$ cat config.mk
export PLATFORM = ihp-sg13g2
export DESIGN_NAME = i2s_rx_deser
export DESIGN_NICKNAME = d
export VERILOG_FILES = /design/src/rtl/i2s_pkg.sv /design/src/rtl/i2s_edge_det.sv /design/src/rtl/i2s_rx_deser.sv
export SDC_FILE = /design/constraint.sdc
export NUM_CORES = 1
export LEC_CHECK = 0
export BUFFER_PORTS_ARGS = -buffer_cell sg13g2_buf_2
export CAP_MARGIN = 20
export CELL_PAD_IN_SITES_DETAIL_PLACEMENT = 0
export CELL_PAD_IN_SITES_GLOBAL_PLACEMENT = 1
export CORE_AREA = 18 18 194 197
export DETAILED_ROUTE_END_ITERATION = 7
export DIE_AREA = 0 0 212 215
export GPL_ROUTABILITY_DRIVEN = 0
export PLACE_DENSITY_LB_ADDON = 0.3
export SYNTH_ARGS = -nofsm -noshare
export SYNTH_HDL_FRONTEND = slang
export SYNTH_HIERARCHICAL = 1
export SYNTH_SLANG_ARGS = --single-unit
$ cat constraint.sdc
create_clock -name mclk_in -period 1.2 [get_ports mclk_in]
set_input_delay 0.18 -clock mclk_in [delete_from_list [all_inputs] [get_ports mclk_in]]
set_output_delay 0.18 -clock mclk_in [all_outputs]
set_load 0.005 [all_outputs]
$ cat src/rtl/i2s_pkg.sv
// i2s_pkg: shared I2S definitions: rx FSM state encoding and channel select constants.
package i2s_pkg;
    typedef enum logic [1:0] {RX_SYNC, RX_LEFT, RX_RIGHT} rx_state_e;
    localparam logic I2S_CH_LEFT  = 1'b0;
    localparam logic I2S_CH_RIGHT = 1'b1;
endpackage

$ cat src/rtl/i2s_edge_det.sv
// i2s_edge_det: 2-flop sampler with rise detect on edge_i, plus matched 2-flop delay of lvl_i.
module i2s_edge_det #(
    parameter int W = 1
) (
    input  logic         clk_i,
    input  logic         rst_i,
    input  logic         edge_i,
    input  logic [W-1:0] lvl_i,
    output logic         rise_o,
    output logic [W-1:0] lvl_o
);
    logic         e1_q, e2_q;
    logic [W-1:0] l1_q, l2_q;
    always_ff @(posedge clk_i) begin
        if (rst_i) begin
            e1_q <= 1'b0;
            e2_q <= 1'b0;
            l1_q <= '0;
            l2_q <= '0;
        end else begin
            e1_q <= edge_i;
            e2_q <= e1_q;
            l1_q <= lvl_i;
            l2_q <= l1_q;
        end
    end
    assign rise_o = e1_q & ~e2_q;
    assign lvl_o  = l2_q;
endmodule

$ cat src/rtl/i2s_rx_deser.sv
// i2s_rx_deser: I2S receive deserializer, serial stream to left/right pairs over valid/ready.
// Define I2S_RX_OVERRUN_EN to add the sticky overrun_out flag.
module i2s_rx_deser
    import i2s_pkg::*;
#(
    parameter int PDATA_WIDTH = 32
) (
    input  logic                   mclk_in,
    input  logic                   rst_in,
    input  logic                   lrck_in,
    input  logic                   sclk_in,
    input  logic                   sdata_in,
    input  logic                   pready_in,
`ifdef I2S_RX_OVERRUN_EN
    output logic                   overrun_out,
`endif
    output logic [PDATA_WIDTH-1:0] pldata_out,
    output logic [PDATA_WIDTH-1:0] prdata_out,
    output logic                   pvalid_out
);
    localparam int CW = $clog2(PDATA_WIDTH + 1);
    localparam logic [CW-1:0] CMAX = CW'(PDATA_WIDTH);
    logic                   rise, lr, sd;
    rx_state_e              state_q, state_d;
    logic                   lr_prev_q, lr_prev_d;
    logic [CW-1:0]          cnt_q, cnt_d, pos;
    logic [PDATA_WIDTH-1:0] sh_q, sh_d, word;
    logic [PDATA_WIDTH-1:0] lhold_q, lhold_d, rhold_q, rhold_d;
    logic [PDATA_WIDTH-1:0] pl_q, pl_d, pr_q, pr_d;
    logic                   done_q, done_d, pv_q, pv_d;
`ifdef I2S_RX_OVERRUN_EN
    logic                   ovr_q, ovr_d;
`endif
    i2s_edge_det #(.W(2)) u_sclk (
        .clk_i  (mclk_in),
        .rst_i  (rst_in),
        .edge_i (sclk_in),
        .lvl_i  ({lrck_in, sdata_in}),
        .rise_o (rise),
        .lvl_o  ({lr, sd})
    );
    // Current bit merged into the word so the final bit is included when latching.
    assign pos  = CW'(PDATA_WIDTH - 1) - cnt_q;
    assign word = (cnt_q < CMAX) ? (sh_q | (PDATA_WIDTH'(sd) << pos)) : sh_q;
    always_comb begin
        state_d   = state_q;
        lr_prev_d = lr_prev_q;
        cnt_d     = cnt_q;
        sh_d      = sh_q;
        lhold_d   = lhold_q;
        rhold_d   = rhold_q;
        done_d    = 1'b0;
        pl_d      = pl_q;
        pr_d      = pr_q;
        pv_d      = pv_q;
`ifdef I2S_RX_OVERRUN_EN
        ovr_d     = ovr_q | (done_q & pv_q & ~pready_in);
`endif
        if (rise) begin
            lr_prev_d = lr;
            if (lr != lr_prev_q) begin
                cnt_d = '0;
                sh_d  = '0;
                if (state_q == RX_SYNC) begin
                    state_d = (lr == I2S_CH_LEFT) ? RX_LEFT : RX_SYNC;
                end else if (state_q == RX_LEFT) begin
                    lhold_d = word;
                    state_d = RX_RIGHT;
                end else begin
                    rhold_d = word;
                    done_d  = 1'b1;
                    state_d = RX_LEFT;
                end
            end else if (state_q != RX_SYNC) begin
                sh_d  = word;
                cnt_d = (cnt_q < CMAX) ? cnt_q + CW'(1) : cnt_q;
            end
        end
        if (done_q) begin
            pl_d = lhold_q;
            pr_d = rhold_q;
            pv_d = 1'b1;
        end else if (pv_q && pready_in) begin
            pv_d = 1'b0;
        end
    end
    always_ff @(posedge mclk_in) begin
        if (rst_in) begin
            state_q   <= RX_SYNC;
            lr_prev_q <= 1'b0;
            cnt_q     <= '0;
            sh_q      <= '0;
            lhold_q   <= '0;
            rhold_q   <= '0;
            done_q    <= 1'b0;
            pl_q      <= '0;
            pr_q      <= '0;
            pv_q      <= 1'b0;
`ifdef I2S_RX_OVERRUN_EN
            ovr_q     <= 1'b0;
`endif
        end else begin
            state_q   <= state_d;
            lr_prev_q <= lr_prev_d;
            cnt_q     <= cnt_d;
            sh_q      <= sh_d;
            lhold_q   <= lhold_d;
            rhold_q   <= rhold_d;
            done_q    <= done_d;
            pl_q      <= pl_d;
            pr_q      <= pr_d;
            pv_q      <= pv_d;
`ifdef I2S_RX_OVERRUN_EN
            ovr_q     <= ovr_d;
`endif
        end
    end
    assign pldata_out = pl_q;
    assign prdata_out = pr_q;
    assign pvalid_out = pv_q;
`ifdef I2S_RX_OVERRUN_EN
    assign overrun_out = ovr_q;
`endif
endmodule

=== Word-level counts from Yosys, hierarchy flattened ===
Cells that the tools add are included.

* Bitwise gates (word level): 7
* Reductions and logical operators: 12
* Magnitude comparators: 1
* Equal/unequal tests: 2
* Shift operators: 1
* Add/sub/neg operators: 2
* Multiplexer cells: 12

{| class="wikitable"
|+ Operator list
! cell !! number
|-
| 32-bit 2-to-1 mux || 3
|-
| 32-bit bitwise OR || 1
|-
| 1-bit by 6-bit << shifter with 32-bit output || 1
|-
| 6-bit 2-to-1 mux || 3
|-
| 4-bit AND reduction || 2
|-
| 2-bit nonzero test || 4
|-
| 6-bit by 1-bit adder with 6-bit output (second input constant) || 1
|-
| 6-bit less-than comparator (second input constant) || 1
|-
| 5-bit by 6-bit subtractor with 6-bit output (first input constant) || 1
|-
| 1-bit NOT || 5
|-
| 1-bit 2-to-1 mux || 4
|-
| 2-bit 2-to-1 mux || 2
|-
| 2-bit AND reduction || 2
|-
| 4-bit OR reduction || 1
|-
| 3-bit AND reduction || 1
|-
| 2-bit by 1-bit equality test with 1-bit output (second input constant) || 1
|-
| 2-bit logical NOT || 1
|-
| 1-bit bitwise AND || 1
|-
| 1-bit logical AND || 1
|-
| 1-bit inequality test || 1
|}

* Output and inout port bits: 65
* Word-level logic and storage cells: 51
* Input port bits: 6
* Register bits: 177

=== Longest topological paths before layout ===
Gate-level depths: netlist of the first run.

* Depth in word-level cells: 6
* Gate-level depth with buffers: 8
* Depth with buffers taken out: 5

=== Hierarchy ===
Netlist of the first run, hierarchy kept.

{| class="wikitable"
|+ By module, submodules not included
! module !! area each (µm²) !! sequential area each (µm²) !! cells each !! instances
|-
| i2s_rx_deser || 14212.2 || 8377.1 || 784 || 1
|-
| i2s_edge_det || 372.0 || 293.9 || 14 || 1
|}

=== Least setup slack after synthesis of the first run ===
Ideal clock, no wire load.

* Path kind: reg2reg
* From: register u_sclk.e1_q
* To: register sh_q[11]
* Cell stages (with the launch flop): 9
* Slack: 0.128 ns
* Path buffers: 3
* Data required time: 1.077 ns
* Setup time: 0.123 ns
* Period minus slack after synthesis: 1.072 ns
* Arrival: 0.949 ns
* Cells stage by stage: dfrbpq_1 nor2b_2 buf_2 o21ai_1 buf_2 nor3_2 buf_8 a21oi_1 nor2_1

* Longest elaborated chain between the ends: 2

{| class="wikitable"
|+ RTL lines
! element !! line !! source
|-
| from (decl) || i2s_edge_det.sv:12 || <nowiki>logic e1_q, e2_q;</nowiki>
|-
| from (signal assigned) || i2s_edge_det.sv:21 || <nowiki>e1_q <= edge_i;</nowiki>
|-
| 1-bit bitwise AND || i2s_edge_det.sv:27 || <nowiki>assign rise_o = e1_q & ~e2_q;</nowiki>
|-
| via rise || i2s_rx_deser.sv:23 || <nowiki>logic rise, lr, sd;</nowiki>
|-
| 2-bit AND reduction (no source line) || - ||
|-
| to (signal assigned) || i2s_rx_deser.sv:92 || <nowiki>sh_q <= '0;</nowiki>
|-
| to (signal assigned) || i2s_rx_deser.sv:106 || <nowiki>sh_q <= sh_d;</nowiki>
|-
| to (decl) || i2s_rx_deser.sv:27 || <nowiki>logic [PDATA_WIDTH-1:0] sh_q, sh_d, word;</nowiki>
|}

The timed path passes the listed nets, and every way through them passes these cells.
A chain may end at the register's enable or synchronous reset.

=== Worst setup path in the final report of the first run ===
* From: register u_sclk.l2_q[1], in the netlist u_sclk/lvl_o[1]
* To: register rhold_q[3]

* Longest elaborated chain between the ends: 2

{| class="wikitable"
|+ RTL lines
! element !! line !! source
|-
| from (decl) || i2s_edge_det.sv:13 || <nowiki>logic [W-1:0] l1_q, l2_q;</nowiki>
|-
| from (signal assigned) || i2s_edge_det.sv:24 || <nowiki>l2_q <= l1_q;</nowiki>
|-
| 1-bit inequality test || i2s_rx_deser.sv:61 || <nowiki>if (lr != lr_prev_q) begin</nowiki>
|-
| 4-bit AND reduction (no source line) || - ||
|-
| to (signal assigned) || i2s_rx_deser.sv:108 || <nowiki>rhold_q <= rhold_d;</nowiki>
|-
| to (decl) || i2s_rx_deser.sv:28 || <nowiki>logic [PDATA_WIDTH-1:0] lhold_q, lhold_d, rhold_q, rhold_d;</nowiki>
|}

No other way between the ends.

==> flow_summary.json, run 1 <==
{
  "row_count": 47,
  "total_power_mw": 14.1,
  "synth_top_area_share_pct": 59.5,
  "post_route_cells_drive_above_1_share_pct": 18.3,
  "grt_max_degree": 17,
  "path_max_fanout": 7,
  "hold-worst-slack_ns": 0.0137,
  "wirelength_mm": 24.6,
  "r2r_slack_ns": 0.05,
  "synth_cell_types": 31,
  "min_period_ns": 1.15,
  "layout_commonest_cell": "tiehi",
  "tightest_slew_ns": 0.335,
  "cts_sinks": 177,
  "area_growth_syn_to_layout_pct": 28.4,
  "status": "finished with violations",
  "num_vias": 6084,
  "ff_latch_area_um2": 8670,
  "die-area_um2": 45600,
  "ys_seq_area_share_pct": 59.5,
  "synthCells": 798,
  "grt_pass1_vias": 6675,
  "gr-total-overflow": 0,
  "synth-seq-cells": 177,
  "hold_class": "primary input to flip-flop",
  "boundaryPins": 71,
  "critPathCaptureType": "flip-flop",
  "die_w_um": 212,
  "startpoint_type": "flip-flop",
  "p_leak_nw": 882,
  "dr.first_iter.drc_count": 263,
  "fin_worst_skew_ns": 0.00291,
  "multi_input_area_um2": 5050,
  "nWellTaps": 0,
  "drtPass1Iterations": 4,
  "synthTopCellsByArea": "dfrbpq_1 (59%), nor3_1 (8.1%), a21oi_1 (6.2%)",
  "netlist_area_um2": 14600,
  "drcViolationCount": 0,
  "grt_pass1_wl_mm": 40.2,
  "wl_per_cell_um": 20.8,
  "synth_area_per_cell_um2": 18.3,
  "post-place-cells": 1114,
  "gr-usage-all-layers_pct": 7.43,
  "start_util_pct": 46.7,
  "clk_latency_ns": 0.37,
  "power_density_nw_per_um2": 751,
  "maxSlewHeadroom_pct": 86.6,
  "port_buffers": 70,
  "cp.arrival_ns": 1.40,
  "yosysTopAreaCell": "dfrbpq_1",
  "antenna_left": 0,
  "antenna_found_initial": 0,
  "cts_buffers": 49,
  "setup_tns_ns": 0,
  "setup_viol": 0,
  "num-nets-final": 1177,
  "final_util_pct": 60.0,
  "hold_viol_final": 0,
  "die_h_um": 215,
  "dp_hpwl_mm": 18.4,
  "cts_root_buf": "buf_8",
  "route.metal4.wl_um": 317,
  "coreArea_um2": 31200,
  "peakVddDrop_uv": 11100,
  "antenna_cells": 0,
  "yosys_warnings": 4,
  "max_cap_viol_count": 0,
  "htree_levels": 5,
  "viasPerCell": 5.14,
  "nFillCells": 1659,
  "drv_fanout": 1,
  "path_class": "flip-flop to flip-flop",
  "fmax_mhz": 870,
  "clkTransAtPathRegs_ns": 0.03,
  "cts_tree": "done",
  "slew_violations": 0,
  "metal2_length_mm": 13.1,
  "rsz0062_at_grt": "true",
  "worstPathRequired_ns": 1.45,
  "clockBufferDepth": 3,
  "violations": "fanout limit",
  "fin_crit_sh_pct": 95.8,
  "instances_no_fill": 1184,
  "final_cell_mix": "tiehi (177), dfrbpq_1 (176), nor3_1 (117), nor2_1 (107), a21oi_1 (100)",
  "dr_wl_metal3_mm": 11.1
}
area by class of cell:
| type | count | share of cell area, % |
|---|---|---|
| clock buffer | 49 | 8.03 |
| clock inverter | 15 | 0.436 |
| inverter | 5 | 0.145 |
| multi-input combinational | 548 | 27.0 |
| sequential | 177 | 46.3 |
| tie | 177 | 6.86 |
| timing repair buffer | 213 | 11.3 |
flip-flops by register name, summed over array words and instances, names as in the netlist:
signal        count
rhold_q          32
u_sclk/e1_q       1
cnt_q             6
pldata_out       32
sh_q             32
pvalid_out        1
u_sclk/l1_q       2
state_q           2
prdata_out       32
u_sclk/lvl_o      2
u_sclk/e2_q       1
done_q            1
lhold_q          32
lr_prev_q         1
critical path, stage by stage, from the launching register on:
cell      delay (ns)
dfrbpq_1        0.19
xor2_1          0.21
nand3_1         0.20
buf_4           0.15
buf_4           0.09
nor3_1          0.12
nor3_1          0.07
where the power goes:
part / total [mW] / switching [mW] / internal (mW)
logic: 0.190 / 0.143 / 0.0471
registers: 8.00 / 0.00369 / 8.00
clock network: 5.88 / 1.89 / 3.99
total: 14.1 / 2.04 / 12.0
kinds of logic (layout without fill, tap and decap cells):
| family | after synthesis | after routing | synth area share [%] |
|---|---|---|---|
| other cells | 2 | 177 | 0.0995 |
| buf+inv | 71 | 282 | 6.71 |
| flops | 177 | 177 | 59.5 |
| mux | 1 | 1 | 0.124 |
| simple gates | 438 | 438 | 26.6 |
| compound gates | 104 | 104 | 6.48 |
| xor+xnor | 5 | 5 | 0.498 |
synthesized netlist by cell type:
cell type and instances:
or3_2 1, buf_4 7, a22oi_1 1, a21oi_1 100
dfrbpq_1 177, nand2_2 1, tiehi 2, nand2b_1 73
nor3_2 21, nand3_1 3, buf_2 7, inv_1 5
xor2_1 1, or2_2 1, nor4_1 14, nor2b_2 3
nand2b_2 1, buf_1 31, xnor2_1 4, nand3b_1 5
mux2_1 1, nor2_1 107, buf_16 3, and3_1 1
nor2b_1 5, nor3_1 130, or3_1 1, buf_8 18
o21ai_1 3, or2_1 3, nand2_1 68
metal layers:
layer	up-vias	share of wire, %	GRT usage (%)
Metal5	-	0	0
Metal4	0	1.3	0
Metal3	54	45	12.3
Metal2	2621	53	18.1
Metal1	3409	-	-
worst paths after layout:
path / depth (start not counted) / endpoint / from
max: 6 / rhold_q[3] / u_sclk/lvl_o[1]
min: 2 / u_sclk/lvl_o[1] / rst_in
max reg2reg: 6 / rhold_q[3] / u_sclk/lvl_o[1]
min reg2reg: 1 / u_sclk/lvl_o[1] / u_sclk/l1_q[1]
repair_timing:
action	CTS	global route
hold buffers	3	0
setup buffers	1	2
hold endpoints to repair	3	0
pin swaps	0	8
resized for setup	0	37
endpoints found under the setup margin	9	69
stage by stage:
stage	instance area (µm²)	worst slack, ns
floorplan	15900	0.128
global placement	16900	-0.00346
detailed placement	16900	-0.0602
CTS	18500	0.00934
global route	18700	-0.0191
finish	18700	0.0508
Note: power is estimated with default switching activity, not from simulation.
==> run 2, diff against run 1 <==
--- a/config.mk
+++ b/config.mk
@@ -9,10 +9,11 @@
 export CAP_MARGIN = 20
 export CELL_PAD_IN_SITES_DETAIL_PLACEMENT = 0
 export CELL_PAD_IN_SITES_GLOBAL_PLACEMENT = 1
-export CORE_AREA = 18 18 194 197
+export CORE_AREA = 18 18 187 190
 export DETAILED_ROUTE_END_ITERATION = 7
-export DIE_AREA = 0 0 212 215
+export DIE_AREA = 0 0 205 208
 export GPL_ROUTABILITY_DRIVEN = 0
+export HOLD_SLACK_MARGIN = 0.03
 export PLACE_DENSITY_LB_ADDON = 0.3
 export SYNTH_ARGS = -nofsm -noshare
 export SYNTH_HDL_FRONTEND = slang
==> constraint.sdc (replaced) <==
create_clock -name mclk_in -period 1.5 [get_ports mclk_in]
set_input_delay 0.225 -clock mclk_in [delete_from_list [all_inputs] [get_ports mclk_in]]
set_output_delay 0.225 -clock mclk_in [all_outputs]
set_load 0.005 [all_outputs]
==> flow_summary.json, run 2 (synthesis results as in run 1) <==
{
  "status": "finished with violations",
  "violations": "fanout limit",
  "fmax_mhz": 737,
  "cts_buffers": 49,
  "finalInstanceArea_um2": 18000,
  "drcViolationCount": 0,
  "die_h_um": 208,
  "viasPerCell": 5.23,
  "wl_per_cell_um": 21.5,
  "tightest_slew_ns": 0.417,
  "post_route_cells_drive_above_1_share_pct": 14.2,
  "antenna_left": 0,
  "cts_sinks": 177,
  "boundaryPins": 71,
  "gr-total-overflow": 0,
  "post-place-cells": 1079,
  "htree_levels": 5,
  "cp.arrival_ns": 1.60,
  "nFillCells": 1512,
  "wirelength_mm": 24.7,
  "dp_hpwl_mm": 18.4,
  "setup_ws_ns": 0.144,
  "antenna_cells": 0,
  "fin_crit_sh_pct": 90.4,
  "maxSlewHeadroom_pct": 83.4,
  "area_growth_syn_to_layout_pct": 23.3,
  "slew_violations": 0,
  "die_w_um": 205,
  "peakVddDrop_uv": 32700,
  "worstPathRequired_ns": 1.75,
  "row_count": 45,
  "p_leak_nw": 753,
  "hold_class": "primary input to flip-flop",
  "die-area_um2": 42600,
  "rsz0062_at_grt": "false",
  "setup_viol": 0,
  "final_cell_mix": "dfrbpq_1 (177), tiehi (177), nor3_1 (130), nor2_1 (107), a21oi_1 (100)",
  "num_vias": 6001,
  "num-nets-final": 1140,
  "grt_max_degree": 17,
  "final_util_pct": 62.8,
  "path_max_fanout": 8,
  "port_buffers": 70,
  "startpoint_type": "flip-flop",
  "dr.first_iter.drc_count": 211,
  "critPathCaptureType": "flip-flop",
  "start_util_pct": 50.9,
  "cts_root_buf": "buf_8",
  "clkTransAtPathRegs_ns": 0.03,
  "post_dp_cell_area_um2": 16300,
  "fin_worst_skew_ns": 0.00429,
  "drtPass1Iterations": 4,
  "hold_viol_final": 0,
  "setup_tns_ns": 0,
  "cts_tree": "done",
  "max_cap_viol_count": 0,
  "drv_fanout": 1,
  "path_class": "flip-flop to flip-flop",
  "gr-usage-all-layers_pct": 7.98,
  "antenna_found_initial": 0,
  "cts-resized-gates": 0,
  "grt_pass1_wl_mm": 39.9,
  "nWellTaps": 0,
  "instances_no_fill": 1147,
  "power_density_nw_per_um2": 626,
  "clockBufferDepth": 3,
  "grt_pass1_vias": 6423,
  "clk_latency_ns": 0.37,
  "pre_cts_slack_ns": 0.151,
  "coreArea_um2": 28700,
  "min_period_ns": 1.36
}
## run 2: cell count changes in the layout (fill, tap and decap cells not counted), moves of 3 or more
cell	delta
buf_2	-10
buf_4	-9
buf_8	-16
nand2b_1	+3
nand2b_2	-3
nor3_1	+13
nor3_2	-13
## run 2: per-stage QoR
step	total power, mW	hold WS, ns
final	11.3	0.0666
after detailed placement	6.60	0.256
after floorplan	6.57	0.243
after CTS	11.3	0.0555
after global routing	11.5	0.0509
after global placement	6.60	0.250
## run 2: final timing paths
check	cells after the start	slack, ns	start	end
worst max-delay path	7	0.14	u_sclk/e1_q	lhold_q[9]
worst max register to register	7	0.14	u_sclk/e1_q	lhold_q[9]
worst min-delay path	2	0.07	rst_in	u_sclk/e2_q
worst min register to register	1	0.26	u_sclk/l1_q[1]	u_sclk/lvl_o[1]
## run 2: worst max-delay path, stage by stage, from the launching register on
cell	delay, ns
dfrbpq_1	0.18
nor2b_2	0.19
nand3b_1	0.17
nand2b_1	0.13
buf_1	0.18
buf_1	0.17
nor3_1	0.15
nor3_1	0.06
## run 2: where the power goes
group	switching, mW	internal [mW]
combinational	0.115	0.0335
sequential	0.00354	6.40
clock	1.51	3.19
## run 2: final cells by class
cell class              instances  area (µm²)  area share (%)
clock buffers                  49        1500            8.36
clock inverters                15        81.6           0.454
inverters                       5        27.2           0.151
multi-input cells             548        4920            27.4
flip-flops and latches        177        8670            48.2
tie cells                     177        1280            7.14
repair buffers                176        1500            8.31
## run 2: repair_timing
item / CTS / global route
setup endpoints to repair: 0 / 4
endpoints found under the hold margin: 3 / 0
setup buffers: 0 / 1
hold buffers: 3 / 0
## run 2: metal layers
metal | vias up | wire, µm | track usage, %
Metal1 | 3337 | - | -
Metal2 | 2606 | 13300 | 19.7
Metal3 | 54 | 11000 | 13.0
Metal4 | 4 | 378 | 0.0320
Metal5 | - | 35 | 0
==> run 3, diff against run 2 <==
--- a/config.mk
+++ b/config.mk
@@ -9,9 +9,9 @@
 export CAP_MARGIN = 20
 export CELL_PAD_IN_SITES_DETAIL_PLACEMENT = 0
 export CELL_PAD_IN_SITES_GLOBAL_PLACEMENT = 1
-export CORE_AREA = 18 18 187 190
+export CORE_AREA = 35 35 204 207
 export DETAILED_ROUTE_END_ITERATION = 7
-export DIE_AREA = 0 0 205 208
+export DIE_AREA = 0 0 239 242
 export GPL_ROUTABILITY_DRIVEN = 0
 export HOLD_SLACK_MARGIN = 0.03
 export PLACE_DENSITY_LB_ADDON = 0.3
==> constraint.sdc (replaced) <==
create_clock -name mclk_in -period 1.76 [get_ports mclk_in]
set_input_delay 0.264 -clock mclk_in [delete_from_list [all_inputs] [get_ports mclk_in]]
set_output_delay 0.264 -clock mclk_in [all_outputs]
set_load 0.005 [all_outputs]
==> flow_summary.json, run 3 (synthesis results as in run 1) <==
{
  "status": "finished with violations",
  "violations": "fanout limit",
  "nFillCells": 1442,
  "maxSlewHeadroom_pct": 83.0,
  "cts_sinks": 177,
  "cts-resized-gates": 0,
  "start_util_pct": 51.9,
  "finalInstanceArea_um2": 17900,
  "fmax_mhz": 661,
  "min_period_ns": 1.51,
  "final_cell_mix": "dfrbpq_1 (177), tiehi (177), nor3_1 (130), nor2_1 (107), a21oi_1 (100)",
  "hold_class": "primary input to flip-flop",
  "worstPathRequired_ns": 2.03,
  "r2r_start": "u_sclk/e1_q",
  "worstSetupStartpoint": "u_sclk/e1_q",
  "multi_input_area_um2": 4920,
  "die_w_um": 239,
  "grt_pass1_wl_mm": 40.1,
  "cts_buffers": 49,
  "highest_layer": "Metal5",
  "num_vias": 5903,
  "dp_hpwl_mm": 18.9,
  "boundaryPins": 71,
  "nWellTaps": 0,
  "die_h_um": 242,
  "die-area_um2": 57800,
  "path_class": "flip-flop to flip-flop",
  "clk_latency_ns": 0.39,
  "wl_per_cell_um": 22.0,
  "reg2regPathDepth": 7,
  "viasPerCell": 5.25,
  "tightest_slew_ns": 0.425,
  "clockBufferDepth": 3,
  "final_util_pct": 63.6,
  "p_leak_nw": 729,
  "post_route_cells_drive_above_1_share_pct": 14.3,
  "setup_tns_ns": 0,
  "setup_viol": 0,
  "hold_path_depth": 4,
  "grt_pass1_vias": 6362,
  "wirelength_mm": 24.8,
  "gr-usage-all-layers_pct": 5.83,
  "fin_worst_skew_ns": 0.0204,
  "metal2_length_mm": 13.1,
  "clkTransAtPathRegs_ns": 0.03,
  "cts_tree": "done",
  "power_density_nw_per_um2": 537,
  "coreArea_um2": 28100,
  "hold_viol_final": 0,
  "grt_max_degree": 17,
  "port_buffers": 70,
  "dr_wl_metal3_mm": 11.5,
  "gr-total-overflow": 0,
  "drtPass1Iterations": 4,
  "critPathCaptureType": "flip-flop",
  "ff_latch_area_um2": 8670,
  "fin_crit_sh_pct": 85.9,
  "max_cap_viol_count": 0,
  "dr.first_iter.drc_count": 199,
  "drcViolationCount": 0,
  "row_count": 44,
  "path_max_fanout": 8,
  "rsz0062_at_grt": "false",
  "drv_fanout": 1,
  "cts_root_buf": "buf_8",
  "area_growth_syn_to_layout_pct": 22.5,
  "antenna_found_initial": 0,
  "num-nets-final": 1118,
  "cp.arrival_ns": 1.78,
  "min_from": "pready_in",
  "route.metal4.wl_um": 178,
  "post_dp_cell_area_um2": 16200,
  "startpoint_type": "flip-flop",
  "peakVddDrop_uv": 9640,
  "htree_levels": 5,
  "antenna_left": 0,
  "antenna_cells": 0,
  "slew_violations": 0
}
[run 3: cell count changes in the layout (fill, tap and decap cells not counted)]
cell | before | now
buf_8 | 35 | 37
buf_1 | 87 | 67
buf_2 | 83 | 76
buf_4 | 1 | 4
[run 3: where the power goes]
part,switching (mW),total [mW],internal [mW]
registers,0.00320,5.46,5.46
logic,0.0948,0.121,0.0264
clock network,1.29,4.01,2.72
[run 3: layout make-up]
cell class / count / area share [%]
clock buffers: 49 / 8.42
multi-input cells: 548 / 27.5
tie cells: 177 / 7.19
flip-flops and latches: 177 / 48.5
clock inverters: 15 / 0.457
repair buffers: 154 / 7.71
inverters: 5 / 0.152
[run 3: path summary, 6_finish.rpt]
path,endpoint,slack [ns]
max,lhold_q[22],0.25
min,pvalid_out,0.11
min reg2reg,u_sclk/lvl_o[1],0.25
max reg2reg,lhold_q[22],0.25
[run 3: through the flow]
stage / cells / hold slack (ns) / setup WS, ns / total power, mW
finish: 1125 / 0.106 / 0.247 / 9.59
global route: 1125 / 0.0950 / 0.128 / 9.85
CTS: 1125 / 0.0792 / 0.222 / 9.64
detailed placement: 1058 / 0.250 / 0.241 / 5.62
global placement: 1058 / 0.250 / 0.352 / 5.62
floorplan: 973 / 0.243 / 0.688 / 5.60
[run 3: routing by layer]
| layer | track usage, % | vias to the layer above |
|---|---|---|
| Metal1 | - | 3289 |
| Metal2 | 13.8 | 2580 |
| Metal3 | 9.87 | 32 |
| Metal4 | 0 | 2 |
| Metal5 | 0 | - |
[run 3: repair_timing]
item / 4_1_cts / 5_1_grt
setup buffers: 0 / 0
setup endpoints to repair: 0 / 0
hold endpoints to repair: 3 / 0
hold buffers: 3 / 0
[run 3: critical path: stages (launching register included)]
cell and delay, ns:
dfrbpq_1 0.19, nor2b_2 0.20, nand3b_1 0.18, nand2b_1 0.30, buf_4 0.18, buf_1 0.15, nor3_1 0.15, nor3_1 0.06
